### src/rtl/vehicle_sensor_conditioner_pkg.sv
// ============================================================================
// vehicle_sensor_conditioner_pkg
//   Shared traffic types and default timing for the highway/farm controller.
//   Rev 1.0
// ============================================================================
`default_nettype none

package vehicle_sensor_conditioner_pkg;

  localparam int DEBOUNCE_DEF     = 4;
  localparam int DWELL_DEF        = 8;
  localparam int STUCK_CYCLES_DEF = 64;
  localparam int COUNT_W          = 8;

  // Farm-road request sequencing
  typedef enum logic [1:0] {
    ST_IDLE    = 2'd0,
    ST_ARMING  = 2'd1,
    ST_REQUEST = 2'd2,
    ST_SERVED  = 2'd3
  } veh_state_e;

  // Highway/farm light sequencing used by the downstream controller
  typedef enum logic [1:0] {
    CTRL_HWY_GREEN   = 2'd0,
    CTRL_HWY_YELLOW  = 2'd1,
    CTRL_FARM_GREEN  = 2'd2,
    CTRL_FARM_YELLOW = 2'd3
  } ctrl_state_e;

  function automatic logic [COUNT_W-1:0] sat_inc(input logic [COUNT_W-1:0] v);
    logic [COUNT_W-1:0] r;
    r = (v == {COUNT_W{1'b1}}) ? v : v + COUNT_W'(1);
    return r;
  endfunction

endpackage

`default_nettype wire

### src/rtl/vehicle_sensor_conditioner_if.sv
// ============================================================================
// vehicle_sensor_conditioner_if
//   Detector/controller signal bundle between loop conditioner and controller.
//   Rev 1.0
// ============================================================================
`default_nettype none

interface vehicle_sensor_conditioner_if;
  import vehicle_sensor_conditioner_pkg::*;

  logic               det_raw;
  logic               serve;
  logic               cin;
  logic [COUNT_W-1:0] car_count;
  logic               fault;

  modport master (
    output det_raw,
    output serve,
    input  cin,
    input  car_count,
    input  fault
  );

  modport slave (
    input  det_raw,
    input  serve,
    output cin,
    output car_count,
    output fault
  );

endinterface

`default_nettype wire

### src/rtl/vehicle_sensor_conditioner_sync_debounce.sv
// ============================================================================
// vehicle_sensor_conditioner_sync_debounce
//   Two-flop synchroniser followed by a consecutive-cycle debounce filter.
//   Rev 1.0
// ============================================================================
`default_nettype none

module vehicle_sensor_conditioner_sync_debounce #(
  parameter int DEBOUNCE = 4
) (
  input  wire  clk,
  input  wire  rst_n,
  input  wire  det_raw_i,
  output logic det_stable_o
);

  localparam int DEB_W = $clog2(DEBOUNCE + 1);
  localparam logic [DEB_W-1:0] DEB_LAST = DEB_W'(DEBOUNCE - 1);
  localparam logic [DEB_W-1:0] DEB_ONE  = DEB_W'(1);

  logic             s1_q;
  logic             s2_q;
  logic             stable_q;
  logic             stable_d;
  logic [DEB_W-1:0] deb_cnt_q;
  logic [DEB_W-1:0] deb_cnt_d;

  always_comb begin
    stable_d  = stable_q;
    deb_cnt_d = '0;
    if (s2_q != stable_q) begin
      if (deb_cnt_q == DEB_LAST) begin
        stable_d = s2_q;
      end else begin
        deb_cnt_d = deb_cnt_q + DEB_ONE;
      end
    end
  end

  always_ff @(posedge clk or negedge rst_n) begin
    if (!rst_n) begin
      s1_q      <= 1'b0;
      s2_q      <= 1'b0;
      stable_q  <= 1'b0;
      deb_cnt_q <= '0;
    end else begin
      s1_q      <= det_raw_i;
      s2_q      <= s1_q;
      stable_q  <= stable_d;
      deb_cnt_q <= deb_cnt_d;
    end
  end

  assign det_stable_o = stable_q;

endmodule

`default_nettype wire

### src/rtl/vehicle_sensor_conditioner.sv
// ============================================================================
// vehicle_sensor_conditioner
//   Turns the raw farm-road loop detector into a latched car-waiting request.
//   Rev 1.0
// ============================================================================
`default_nettype none

module vehicle_sensor_conditioner
  import vehicle_sensor_conditioner_pkg::*;
#(
  parameter int DEBOUNCE     = DEBOUNCE_DEF,
  parameter int DWELL        = DWELL_DEF,
  parameter int STUCK_CYCLES = STUCK_CYCLES_DEF
) (
  input wire clk,
  input wire reset,
  vehicle_sensor_conditioner_if.slave bus
);

  localparam int DW_W  = $clog2(DWELL + 1);
  localparam int STK_W = $clog2(STUCK_CYCLES + 1);
  localparam logic [DW_W-1:0]  DW_LAST = DW_W'(DWELL - 1);
  localparam logic [DW_W-1:0]  DW_ONE  = DW_W'(1);
  localparam logic [STK_W-1:0] STK_MAX = STK_W'(STUCK_CYCLES);
  localparam logic [STK_W-1:0] STK_ONE = STK_W'(1);

  logic               det_stable;
  logic               det_prev_q;
  logic [COUNT_W-1:0] car_count_q;
  logic [COUNT_W-1:0] car_count_d;
  logic [STK_W-1:0]   stuck_cnt_q;
  logic [STK_W-1:0]   stuck_cnt_d;
  logic               fault_q;
  logic               fault_d;
  veh_state_e         state_q;
  veh_state_e         state_d;
  logic [DW_W-1:0]    dwell_cnt_q;
  logic [DW_W-1:0]    dwell_cnt_d;
  logic               cin_w;

  vehicle_sensor_conditioner_sync_debounce #(
    .DEBOUNCE (DEBOUNCE)
  ) u_sync_debounce (
    .clk          (clk),
    .rst_n        (reset),
    .det_raw_i    (bus.det_raw),
    .det_stable_o (det_stable)
  );

  // Vehicle count and stuck-sensor supervision
  always_comb begin
    car_count_d = car_count_q;
    if (det_stable && !det_prev_q) begin
      car_count_d = sat_inc(car_count_q);
    end
    stuck_cnt_d = '0;
    fault_d     = 1'b0;
    if (det_stable) begin
      stuck_cnt_d = (stuck_cnt_q == STK_MAX) ? stuck_cnt_q : stuck_cnt_q + STK_ONE;
      fault_d     = (stuck_cnt_d == STK_MAX);
    end
  end

  always_ff @(posedge clk or negedge reset) begin
    if (!reset) begin
      det_prev_q  <= 1'b0;
      car_count_q <= '0;
      stuck_cnt_q <= '0;
      fault_q     <= 1'b0;
    end else begin
      det_prev_q  <= det_stable;
      car_count_q <= car_count_d;
      stuck_cnt_q <= stuck_cnt_d;
      fault_q     <= fault_d;
    end
  end

  always_ff @(posedge clk or negedge reset) begin
    if (!reset) begin
      state_q     <= ST_IDLE;
      dwell_cnt_q <= '0;
    end else begin
      state_q     <= state_d;
      dwell_cnt_q <= dwell_cnt_d;
    end
  end

  // serve is only acted on in REQUEST and SERVED; elsewhere it is ignored
  always_comb begin
    state_d     = state_q;
    dwell_cnt_d = dwell_cnt_q;
    case (state_q)
      ST_IDLE: begin
        if (det_stable) begin
          state_d     = ST_ARMING;
          dwell_cnt_d = '0;
        end
      end
      ST_ARMING: begin
        if (!det_stable) begin
          state_d = ST_IDLE;
        end else if (dwell_cnt_q == DW_LAST) begin
          state_d = ST_REQUEST;
        end else begin
          dwell_cnt_d = dwell_cnt_q + DW_ONE;
        end
      end
      ST_REQUEST: begin
        if (bus.serve) begin
          state_d = ST_SERVED;
        end
      end
      ST_SERVED: begin
        if (!bus.serve) begin
          if (det_stable) begin
            state_d     = ST_ARMING;
            dwell_cnt_d = '0;
          end else begin
            state_d = ST_IDLE;
          end
        end
      end
      default: begin
        state_d = ST_IDLE;
      end
    endcase
  end

  always_comb begin
    cin_w = (state_q == ST_REQUEST);
  end

  assign bus.cin       = cin_w;
  assign bus.car_count = car_count_q;
  assign bus.fault     = fault_q;

endmodule

`default_nettype wire
### src/flat_wrapper.sv
// flat-port wrapper written by rule: the top's interface ports become plain ports
module vehicle_sensor_conditioner_flat import vehicle_sensor_conditioner_pkg::*;
#(
  parameter int DEBOUNCE     = DEBOUNCE_DEF,
  parameter int DWELL        = DWELL_DEF,
  parameter int STUCK_CYCLES = STUCK_CYCLES_DEF
)
  (clk, reset, bus_det_raw, bus_serve, bus_cin, bus_car_count, bus_fault);
  vehicle_sensor_conditioner_if bus_i ();
  input wire clk;
  input wire reset;
  input wire logic [$bits(bus_i.det_raw)-1:0] bus_det_raw;
  input wire logic [$bits(bus_i.serve)-1:0] bus_serve;
  output wire logic [$bits(bus_i.cin)-1:0] bus_cin;
  output wire logic [$bits(bus_i.car_count)-1:0] bus_car_count;
  output wire logic [$bits(bus_i.fault)-1:0] bus_fault;
  assign bus_i.det_raw = bus_det_raw;
  assign bus_i.serve = bus_serve;
  assign bus_cin = bus_i.cin;
  assign bus_car_count = bus_i.car_count;
  assign bus_fault = bus_i.fault;
  vehicle_sensor_conditioner #(.DEBOUNCE(DEBOUNCE), .DWELL(DWELL), .STUCK_CYCLES(STUCK_CYCLES)) u_core (.clk(clk), .reset(reset), .bus(bus_i));
endmodule
### config.mk
export PLATFORM = ihp-sg13g2
export DESIGN_NAME = vehicle_sensor_conditioner_flat
export DESIGN_NICKNAME = d
export VERILOG_FILES = /design/src/rtl/vehicle_sensor_conditioner_pkg.sv /design/src/rtl/vehicle_sensor_conditioner_if.sv /design/src/rtl/vehicle_sensor_conditioner_sync_debounce.sv /design/src/rtl/vehicle_sensor_conditioner.sv /design/src/flat_wrapper.sv
export SDC_FILE = /design/constraint.sdc
export NUM_CORES = 1
export LEC_CHECK = 0
export ABC_AREA = 1
export BUFFER_PORTS_ARGS = -buffer_cell sg13g2_buf_4
export CAP_MARGIN = 25
export CORE_MARGIN = 25
export CORE_UTILIZATION = 57
export DETAILED_ROUTE_END_ITERATION = 10
export GPL_TIMING_DRIVEN = 1
export PLACE_DENSITY = 0.83
export SLEW_MARGIN = 15
export SYNTH_ARGS = -nofsm -noshare
export SYNTH_HDL_FRONTEND = slang
export SYNTH_SLANG_ARGS = --single-unit
### constraint.sdc
create_clock -name clk -period 1.1 [get_ports clk]
set_clock_uncertainty 0.05 [all_clocks]
set_input_delay 0.055 -clock clk [delete_from_list [all_inputs] [get_ports clk]]
set_output_delay 0.055 -clock clk [all_outputs]
set_load 0.005 [all_outputs]
==> summary.txt, run 1 <==
Outcome
  • Status: finished, final reports clean

Logic synthesis
  • Syn. warnings: 1
  • Yosys cell types: 21
  • Syn_area_per_cell: 16.2 um2
  • Syn Inst Count: 147
  • Sequential area share after synthesis: 59.8%
  • Multiplexer share of the synthesized area: 0%
  • Compound-Gate Fraction of Synth Area: 5.04%
  • Mapped Nets: 151
  • Yosys reg bits: 29
  • Xor-xnor portion of the synthesized cell area: 3.67%
  • Simple-gate area share of the yosys netlist: 25.7%
  • Main synth FF type: dfrbpq_1
  • Largest family of logic cells by synthesized area: simple AND/OR/NAND/NOR gates
  • Synth Cell Area: 2380 um2

Timing
  • Final Hold Fails: 0
  • Peak Freq: 985 MHz
  • Worst Max-Slew Pin Slew: 229 ps
  • Max-fanout violation count: 0
  • Setup violators final: 0
  • Slew margin rel.: 90.9%
  • Max-slew violations: 0
  • Crit path time final: 1020 ps
  • RSZ-0062 raised after global routing: true
  • Setup slack after layout: 84.7 ps
  • Fin crit share: 92.3%

Pwr
  • Leakage: 85.9 nW
  • Max IR drop VDD: 0.00612 V
  • Pwr dens: 1140 nW/um2

CTS
  • CTS sink count: 29
  • Skew-Pair Late Insertion Delay: 230 ps
  • TritonCTS clock tree: done
  • CTS clk-pin slew, worst paths: 50 ps
  • CTS Buf Count: 9
  • H-Tree Depth: 3
  • Root Buffer: buf_2
  • CTS Buffer Depth: 2

Worst setup path
  • Worst path max stage delay: 210 ps
  • Worst Path Arrival: 1080 ps
  • Crit path max fanout: 4
  • Worst Setup Start Kind: register
  • Crit Path Class: reg2reg
  • CP Cell Sequence: nand3_1, nor2_2, nand3_1, nand2_1, nand3_1, nor2_1
  • WP data required: 1160 ps
  • Crit. End Element: register
  • Slowest cell on crit path: dfrbpq_2
  • Top cell by count, worst path: nand3_1

GRT
  • Pin count of the biggest net entering global routing: 9
  • Initial antenna violation count: 0
  • First-pass GRT wire length: 5880 um
  • Gr ovfl total: 0
  • GRT Total Usage: 4.18%
  • Vias in the first global route: 1049

Layout
  • Final Net Count: 187
  • Post-layout util: 71.9%
  • Share of layout cells above drive strength 1: 16.8%
  • Area grow syn2layout: 17.0%
  • Diode count: 0

Floorplan
  • # Taps: 0
  • Die area: 13100 um2
  • Die Height: 115 um
  • Cell Rows: 16
  • Initial core utilization: 61.5%
  • Die Span X: 115 um
  • IO Pins: 14
  • Core Area: 3860 um2

Placed design
  • # port buffers: 13
  • Routability cong.: 0.448
  • HPWL after detailed placement: 2660 um
  • Worst slack, placed: 76.8 ps

Routing
  • Via density: 5.60
  • Total Wirelength: 3480 um
  • DRC viols: 0
  • Per-cell routed wire length: 18.9 um
  • Vias: 1031
  • Number of DRC markers in iteration 0: 34
  • DR pass1 iterations: 4
  • Remaining antenna violation count: 0

Hold path
  • Min-Delay Path Class: in2reg

Job
  • # Max-Cap Violations: 0
Yosys cell counts (2+ instances only):
library cell   n  area share [%]
a21oi_1        9             3.4
dfrbpq_1      29              60
inv_1         23             5.3
nand2_1       26             7.9
nand3_1        9             3.4
nand4_1        2            0.92
nor2_1        24             7.3
nor2b_1        2            0.76
nor3_1         5             1.9
o21ai_1        3             1.1
xnor2_1        4             2.4
xor2_1         2             1.2
final cells by class:
type / count / area [um2]
Clock buffer: 9 / 81.6
Clock inverter: 3 / 16.3
Fill cell: 170 / 1080
Inverter: 24 / 136
Multi-Input combinational cell: 94 / 822
Sequential cell: 29 / 1430
Timing Repair Buffer: 25 / 294
report_power, final:
| part | switching (W) | internal, W | total, W |
|---|---|---|---|
| registers | 0.000143 | 0.00186 | 0.00201 |
| logic | 0.000409 | 0.000352 | 0.000762 |
| clock network | 0.000231 | 0.000168 | 0.000398 |
| total | 0.000782 | 0.00238 | 0.00317 |
path summary, 6_finish.rpt:
path	start	endpoint	slack (ps)	cells after the start
setup / recovery	u_core.stuck_cnt_q[1]	u_core.bus.fault	80	6
hold / removal	bus_serve	u_core.state_q[0]	70	4
setup reg to reg	u_core.stuck_cnt_q[1]	u_core.bus.fault	80	6
hold reg to reg	u_core.u_sync_debounce.s1_q	u_core.u_sync_debounce.s2_q	150	0
max in group asynchronous	reset	u_core.state_q[0]	340	3
min in group asynchronous	reset	u_core.u_sync_debounce.deb_cnt_q[1]	360	2
state kept, by name, summed over array words and instances, names as in the netlist:
| register | count |
|---|---|
| u_core.bus.car_count | 8 |
| u_core.state_q | 2 |
| u_core.stuck_cnt_q | 7 |
| u_core.bus.fault | 1 |
| u_core.u_sync_debounce.s2_q | 1 |
| u_core.det_prev_q | 1 |
| u_core.u_sync_debounce.det_stable_o | 1 |
| u_core.u_sync_debounce.s1_q | 1 |
| u_core.u_sync_debounce.deb_cnt_q | 3 |
| u_core.dwell_cnt_q | 4 |
stage by stage:
stage | cells | instance area, um2 | power (W) | hold slack (ps) | setup TNS (ps)
2_1_floorplan | 147 | 2380 | 0.00245 | 37.2 | 0
3_3_place_gp | 167 | 2610 | 0.00271 | 97.2 | 0
3_5_place_dp | 167 | 2610 | 0.00276 | 97.4 | 0
4_1_cts | 181 | 2750 | 0.00316 | 58.9 | 0
5_1_grt | 184 | 2780 | 0.00336 | 54.1 | -7.90
6_report | 184 | 2780 | 0.00317 | 67.2 | 0
kinds of logic after synthesis:
kind of cell / Yosys count
AND/OR/NAND/NOR: 75
buffers and inverters: 24
XOR/XNOR: 6
AO/OA/AOI/OAI: 13
flip-flops: 29
critical path: cells and delay by family, from the launching register on:
kind / cells / cell delay (ps)
AND/OR/NAND/NOR: 6 / 650
flip-flops: 1 / 210
routing by layer:
| metal | part of all wire [%] | wire (um) | vias to the layer above | track usage, % |
|---|---|---|---|---|
| Metal1 | - | - | 558 | - |
| Metal2 | 58 | 2030 | 450 | 11.7 |
| Metal3 | 38 | 1340 | 23 | 5.68 |
| Metal4 | 3.3 | 114 | 0 | 0.148 |
| Metal5 | 0 | 0 | - | 0 |
cell usage in the layout (no fill, tap or decap):
master	instances
inv_4	1
nand2_1	26
xnor2_1	4
buf_2	9
buf_4	13
nor2b_1	2
dfrbpq_2	4
a22oi_1	1
and2_1	1
nor2_1	23
nor2_2	2
dlygate4sd3_1	2
inv_1	26
nand4_1	2
nand3b_1	1
nand2_2	1
and3_1	1
nor3_1	5
a21oi_1	9
nand3_1	9
dfrbpq_1	25
o21ai_1	3
xor2_1	2
buf_1	10
nand2b_1	1
nor3_2	1
what timing repair did:
action / in CTS / in global routing
endpoints found under the hold margin: 6 / 0
gates resized for setup: 0 / 5
setup buffers: 0 / 3
setup endpoints to repair: 0 / 5
hold buffers: 2 / 0
(Power assumes the default switching activity.)
==> run 2: changes to the inputs <==
==> constraint.sdc (replaced) <==
create_clock -name clk -period 1.1 [get_ports clk]
set_clock_uncertainty 0.05 [all_clocks]
set_input_delay 0.11 -clock clk [delete_from_list [all_inputs] [get_ports clk]]
set_output_delay 0.11 -clock clk [all_outputs]
set_load 0.005 [all_outputs]
==> run 2 against run 1 <==
Effect of this change:
- core utilization down 0.42 points
- die area unchanged
- first-iteration DRC count up 12%
- sequential power about the same
- wire length down 0.40%
- setup slack unchanged
- critical path type unchanged
- critical endpoint unchanged
- largest cell class unchanged
==> summary.txt, run 2 (synthesis results as in run 1) <==
Routing
  • Via density: 5.60 (about the same)
  • Per-cell routed wire length: 18.9 um (about the same)
  • Wire length on Metal3: 1340 um (about the same)
  • Total Wirelength: 3470 um (was 3480 um)
  • Metal4 Wirelength: 114 um (unchanged)
  • Vias: 1025 (was 1031)
  • DRC viols: 0 (unchanged)
  • WL Metal2: 2020 um (was 2030 um)
  • DR pass1 iterations: 4 (unchanged)
  • Remaining antenna violation count: 0 (unchanged)
  • Number of DRC markers in iteration 0: 38 (was 34)

GRT
  • First-pass GRT wire length: 5860 um (was 5880 um)
  • Gr ovfl total: 0 (unchanged)
  • Pin count of the biggest net entering global routing: 9 (unchanged)
  • Initial antenna violation count: 0 (unchanged)
  • Vias in the first global route: 1048 (was 1049)
  • GRT Total Usage: 4.18% (about the same)

CTS
  • Root Buffer: buf_2 (unchanged)
  • CTS Buf Count: 9 (unchanged)
  • CTS clk-pin slew, worst paths: 50 ps (about the same)
  • Skew-Pair Late Insertion Delay: 230 ps (about the same)
  • CTS sink count: 29 (unchanged)
  • H-Tree Depth: 3 (unchanged)
  • TritonCTS clock tree: done (unchanged)
  • CTS Buffer Depth: 2 (unchanged)

Timing
  • Worst Max-Slew Pin Slew: 229 ps (about the same)
  • Setup violators final: 0 (unchanged)
  • Crit path time final: 1020 ps (unchanged)
  • Max-slew violations: 0 (unchanged)
  • RSZ-0062 raised after global routing: true (unchanged)
  • Final Hold Fails: 0 (unchanged)
  • Peak Freq: 985 MHz (unchanged)
  • Fin crit share: 92.3% (unchanged)
  • Slew margin rel.: 90.9% (unchanged)
  • Max-fanout violation count: 0 (unchanged)

Layout
  • Post-layout util: 71.5% (was 71.9%)
  • Diode count: 0 (unchanged)
  • Most frequent cells in the layout: 26 x inv_1, 26 x nand2_1, 25 x dfrbpq_1, 23 x nor2_1, 13 x buf_4 (unchanged)
  • Share of layout cells above drive strength 1: 16.9% (was 16.8%)
  • Max reg flops: 8 (unchanged)
  • Final Net Count: 186 (was 187)
  • Area grow syn2layout: 16.3% (was 17.0%)

Placed design
  • # port buffers: 13 (unchanged)
  • Routability cong.: 0.448 (unchanged)
  • HPWL after detailed placement: 2660 um (unchanged)

Worst setup path
  • Worst path max stage delay: 210 ps (about the same)
  • Worst Setup Start Kind: register (unchanged)
  • CP Cell Sequence: nand3_1, nor2_2, nand3_1, nand2_1, nand3_1, nor2_1 (unchanged)
  • Crit path max fanout: 4 (unchanged)
  • Crit Path Class: reg2reg (unchanged)
  • WP data required: 1160 ps (about the same)
  • Crit. End Element: register (unchanged)
  • Slowest cell on crit path: dfrbpq_2 (unchanged)
  • CP bufs+invs: 0 (unchanged)
  • Worst Path Arrival: 1080 ps (about the same)
  • Delay-heaviest family, CP: simple AND/OR/NAND/NOR gates (unchanged)
  • Top cell by count, worst path: nand3_1 (unchanged)

Floorplan
  • IO Pins: 14 (unchanged)
  • Core Area: 3860 um2 (unchanged)
  • Cell Rows: 16 (unchanged)
  • # Taps: 0 (unchanged)
  • Die Span X: 115 um (unchanged)
  • Die Height: 115 um (unchanged)
  • Initial core utilization: 61.5% (unchanged)
  • Die area: 13100 um2 (unchanged)

Pwr
  • Leakage: 86.3 nW (was 85.9 nW)
  • Pwr dens: 1150 nW/um2 (was 1140 nW/um2)
  • Max IR drop VDD: 0.00612 V (unchanged)
  • Final Power: 0.00316 W (was 0.00317 W)

Job
  • # Max-Cap Violations: 0 (unchanged)

Hold path
  • Min-Delay Path Class: in2async (was in2reg)

Outcome
  • Status: finished, final reports clean (unchanged)
-- run 2: power breakdown --
| group | internal, W | switching (W) |
|---|---|---|
| combinational | 0.000351 | 0.000409 |
| clock | 0.000168 | 0.000231 |
| sequential | 0.00186 | 0.000143 |
-- run 2: layer usage --
metal | vias to the layer above | global-route usage [%] | part of all wire, %
Metal1 | 556 | - | -
Metal2 | 446 | 11.6 | 58
Metal3 | 23 | 5.70 | 39
Metal4 | 0 | 0.148 | 3.3
Metal5 | - | 0 | 0
-- run 2: final timing paths --
| kind | cells after the start | start | endpoint | slack [ps] |
|---|---|---|---|---|
| worst min-delay path | 1 | reset | u_core.u_sync_debounce.deb_cnt_q[1] | 30 |
| min in group clk | 4 | bus_serve | u_core.state_q[0] | 120 |
| worst min register to register | 0 | u_core.u_sync_debounce.s1_q | u_core.u_sync_debounce.s2_q | 150 |
| max in group asynchronous | 2 | reset | u_core.state_q[0] | 670 |
| worst max register to register | 6 | u_core.stuck_cnt_q[1] | u_core.bus.fault | 80 |
| worst max-delay path | 6 | u_core.stuck_cnt_q[1] | u_core.bus.fault | 80 |
-- run 2: worst reg2reg max path, stage delays in order, from the launching register on --
cell and delay, ps:
dfrbpq_2 210, nand3_1 160, nor2_2 130, nand3_1 120
nand2_1 60, nand3_1 110, nor2_1 70
-- run 2: layout make-up --
type / instances / area (um2)
clock inverters: 3 / 16.3
repair buffers: 24 / 278
inverters: 24 / 136
multi-input cells: 94 / 822
clock buffers: 9 / 81.6
flip-flops and latches: 29 / 1430
fillers: 172 / 1100
-- run 2: timing repair --
action                                  4_1_cts  5_1_grt
setup buffers                                 0        3
endpoints found under the setup margin        0        5
resized for setup                             0        5
hold buffers                                  1        0
hold endpoints to repair                      1        0
-- run 2: stage by stage --
step	std cells	cell area (um2)	setup TNS [ps]	hold WS (ps)	setup slack, ps
final	183	2760	0	33.7	84.7
after global routing	183	2760	-7.90	4.60	-7.90
after CTS	180	2730	0	29.4	53.7
after detailed placement	167	2610	0	135	76.8
after global placement	167	2610	0	135	107
after floorplan	147	2380	0	92.2	151
==> run 3: changes to the inputs <==
--- a/config.mk
+++ b/config.mk
@@ -16,4 +16,5 @@
 export SLEW_MARGIN = 15
 export SYNTH_ARGS = -nofsm -noshare
 export SYNTH_HDL_FRONTEND = slang
+export SYNTH_HIERARCHICAL = 1
 export SYNTH_SLANG_ARGS = --single-unit
==> run 3 against run 2 <==
Effect of this change:
- setup slack got worse by 33 ps
- largest cell class unchanged
- global-route usage is essentially flat
- combinational power grew 24%
- maximum frequency down 3.1%
- critical path depth stayed put
- via count rose by 11%
- hold slack lost 0.75 ps
- register-to-register slack got worse by 30 ps
- clock power increased by 1%
- flip-flop and latch count is the same
- cell count is 7.7% higher
==> summary.txt, run 3 <==
Outcome
  • Status: finished, final reports clean (unchanged)

Timing
  • Max-fanout violation count: 0 (unchanged)
  • Slew margin rel.: 91.2% (was 90.9%)
  • Worst Max-Slew Pin Slew: 220 ps (was 229 ps)
  • Setup slack after layout: 52.0 ps (was 84.7 ps)
  • Peak Freq: 954 MHz (was 985 MHz)
  • Max-slew violations: 0 (unchanged)
  • Fin crit share: 95.3% (was 92.3%)
  • Crit path time final: 1050 ps (was 1020 ps)
  • RSZ-0062 raised after global routing: true (unchanged)
  • Setup violators final: 0 (unchanged)
  • Final Hold Fails: 0 (unchanged)

Floorplan
  • Die Span X: 116 um (was 115 um)
  • Core Area: 4190 um2 (was 3860 um2)
  • Die area: 13400 um2 (was 13100 um2)
  • # Taps: 0 (unchanged)
  • Die Height: 116 um (was 115 um)
  • IO Pins: 14 (unchanged)
  • Cell Rows: 17 (was 16)
  • Initial core utilization: 58.8% (was 61.5%)

Routing
  • Wire length on Metal3: 1500 um (was 1340 um)
  • WL Metal2: 2220 um (was 2020 um)
  • Per-cell routed wire length: 19.4 um (was 18.9 um)
  • Vias: 1139 (was 1025)
  • Metal4 Wirelength: 94 um (was 114 um)
  • DRC viols: 0 (unchanged)
  • Remaining antenna violation count: 0 (unchanged)
  • Number of DRC markers in iteration 0: 96 (was 38)
  • Via density: 5.78 (was 5.60)
  • Total Wirelength: 3810 um (was 3470 um)
  • DR pass1 iterations: 4 (unchanged)

Worst setup path
  • WP data required: 1160 ps (about the same)
  • Worst Path Arrival: 1110 ps (was 1080 ps)
  • Slowest cell on crit path: dfrbpq_2 (unchanged)
  • Crit. End Element: register (unchanged)
  • Setup crit end: u_core/bus.fault (was u_core.bus.fault)
  • Worst path max stage delay: 210 ps (about the same)
  • Top cell by count, worst path: nand3_1 (unchanged)
  • Worst Setup Start Kind: register (unchanged)
  • Crit Path Class: reg2reg (unchanged)
  • Worst R2R End: u_core/bus.fault (was u_core.bus.fault)
  • RR Startpoint: u_core/stuck_cnt_q[1] (was u_core.stuck_cnt_q[1])
  • Reg2Reg Setup Slack: 50 ps (was 80 ps)
  • Cell count of the worst reg-to-reg path: 6 (unchanged)
  • CP Launch Point: u_core/stuck_cnt_q[1] (was u_core.stuck_cnt_q[1])
  • CP Cell Sequence: nand3_1, nor2_2, nand3_1, nand2_1, nand3_1, nor2_1 (unchanged)
  • Crit path max fanout: 4 (unchanged)

Logic synthesis
  • Synth Cell Area: 2470 um2 (was 2380 um2)
  • Yosys reg bits: 29 (unchanged)
  • Yosys cell types: 17 (was 21)
  • Synth top area cells: dfrbpq_1 58%, nand2_1 9.4%, nor2_1 7.4% (was dfrbpq_1 60%, nand2_1 7.9%, nor2_1 7.3%)
  • Mapped Nets: 161 (was 151)
  • Main synth FF type: dfrbpq_1 (unchanged)
  • Dominant cell type by area after synthesis: dfrbpq_1 (unchanged)
  • Top-area cell type share of the netlist area: 57.6% (was 59.8%)
  • Syn_area_per_cell: 15.7 um2 (was 16.2 um2)
  • Sequential area share after synthesis: 57.6% (was 59.8%)
  • Top cells by count, synth: 32 x nand2_1, 29 x dfrbpq_1, 25 x nor2_1 (was 29 x dfrbpq_1, 26 x nand2_1, 24 x nor2_1)
  • Most common cell in the synthesized netlist: nand2_1 (was dfrbpq_1)
  • Syn Inst Count: 157 (was 147)
  • Syn. warnings: 5 (was 1)

Layout
  • Final Net Count: 200 (was 186)
  • Area grow syn2layout: 17.6% (was 16.3%)
  • Diode count: 0 (unchanged)
  • Most frequent cells in the layout: 32 x nand2_1, 27 x dfrbpq_1, 22 x inv_1, 22 x nor2_1, 14 x buf_1 (was 26 x inv_1, 26 x nand2_1, 25 x dfrbpq_1, 23 x nor2_1, 13 x buf_4)
  • # fillers: 197 (was 172)
  • Commonest non-fill, non-tap cell in the layout: nand2_1
  • Share of layout cells above drive strength 1: 16.2% (was 16.9%)
  • Max reg flops: 8 (unchanged)
  • Register Area: 1420 um2 (was 1430 um2)
  • Post-layout util: 69.2% (was 71.5%)
  • Area of the multi-input gates: 969 um2 (was 822 um2)

Pwr
  • Net Switching: 0.000896 W (was 0.000782 W)
  • Max IR drop VDD: 0.0120 V (was 0.00612 V)
  • Switching Fraction: 26.8% (was 24.7%)
  • Pwr dens: 1150 nW/um2 (about the same)
  • Clk pwr share: 12.0% (was 12.6%)
  • Internal power: 0.00245 W (was 0.00238 W)
  • Sequential share of power: 59.8% (was 63.4%)
  • Leakage: 98.9 nW (was 86.3 nW)
  • Comb pwr share: 28.2% (was 24.0%)

CTS
  • CTS Buf Count: 9 (unchanged)
  • CTS Buffer Depth: 2 (unchanged)
  • CTS clk-pin slew, worst paths: 50 ps (about the same)
  • CTS sink count: 29 (unchanged)
  • Skew-Pair Late Insertion Delay: 230 ps (about the same)
  • TritonCTS clock tree: done (unchanged)
  • H-Tree Depth: 3 (unchanged)
  • Root Buffer: buf_2 (unchanged)

Placed design
  • HPWL after detailed placement: 2920 um (was 2660 um)
  • Worst slack, placed: -3.20 ps (was 76.8 ps)
  • # port buffers: 13 (unchanged)
  • Routability cong.: 0.445 (was 0.448)

Hold path
  • Min-Delay Path Class: in2async (unchanged)

GRT
  • GRT Total Usage: 4.19% (was 4.18%)
  • Gr ovfl total: 0 (unchanged)
  • Initial antenna violation count: 0 (unchanged)
  • First-pass GRT wire length: 6290 um (was 5860 um)
  • Vias in the first global route: 1072 (was 1048)
  • Pin count of the biggest net entering global routing: 9 (unchanged)

Job
  • # Max-Cap Violations: 0 (unchanged)
## run 3: cell count changes after synthesis, sizes merged
cell    change
a22oi       -1
inv         -5
nand2       +7
nand3       +1
nand3b      -1
nor2b       +6
nor3        -1
o21ai       +2
xnor2       +1
xor2        +1
## run 3: cell type report
class,instances,area share (%)
clock buffers,9,2.81
flip-flops and latches,29,49.1
repair buffers,28,10.6
clock inverters,3,0.563
inverters,19,3.56
multi-input cells,109,33.4
## run 3: how the worst min path moves through the flow
| stage | from | endpoint | slack [ps] | cells past startpoint |
|---|---|---|---|---|
| finish | reset | u_core/u_sync_debounce/deb_cnt_q[1] | 30 | 1 |
| global route | reset | u_core/bus.car_count[6] | 5 | 1 |
| CTS | reset | u_core/u_sync_debounce/deb_cnt_q[1] | 20 | 1 |
| detailed placement | u_core/u_sync_debounce/s1_q | u_core/u_sync_debounce/s2_q | 140 | 0 |
| global placement | u_core/u_sync_debounce/s1_q | u_core/u_sync_debounce/s2_q | 140 | 0 |
| floorplan | bus_det_raw | u_core/u_sync_debounce/s1_q | 90 | 0 |
## run 3: logic make-up after synthesis
group | synth area share (%)
XOR/XNOR | 4.71
flip-flops | 57.6
AO/OA/AOI/OAI | 5.15
buffers and inverters | 4.19
AND/OR/NAND/NOR | 28.4
## run 3: what timing repair did
item,4_1_cts,5_1_grt
pin swaps,0,6
setup buffers,0,5
hold buffers,1,0
endpoints found under the setup margin,1,10
endpoints found under the hold margin,1,0
resized for setup,1,6
## run 3: routing by layer
layer	vias up	part of all wire, %	global-route usage, %
Metal1	594	-	-
Metal5	-	0	0
Metal3	24	39	6.11
Metal4	0	2.5	0
Metal2	521	58	11.2
## run 3: stage by stage
step	instance area [um2]	power, W	hold slack, ps	setup TNS, ps	cells
detailed placement	2720	0.00291	137	-3.20	179
finish	2900	0.00334	33.0	0	197
CTS	2840	0.00331	24.2	0	192
global placement	2720	0.00285	140	0	179
global route	2900	0.00355	4.88	-13.8	197
floorplan	2470	0.00257	92.2	0	157
## run 3: critical path, delay by kind of cell (launching register included)
kind | cells | cell delay (ps)
flops | 1 | 210
simple gates | 6 | 660
## run 3: power groups by stage
stage | logic [W] | clock network, W | registers, W
floorplan | 0.000563 | 0 | 0.00201
finish | 0.000942 | 0.000402 | 0.00200
global route | 0.00106 | 0.000464 | 0.00203
detailed placement | 0.000896 | 0 | 0.00201
global placement | 0.000850 | 0 | 0.00200
CTS | 0.000912 | 0.000412 | 0.00199
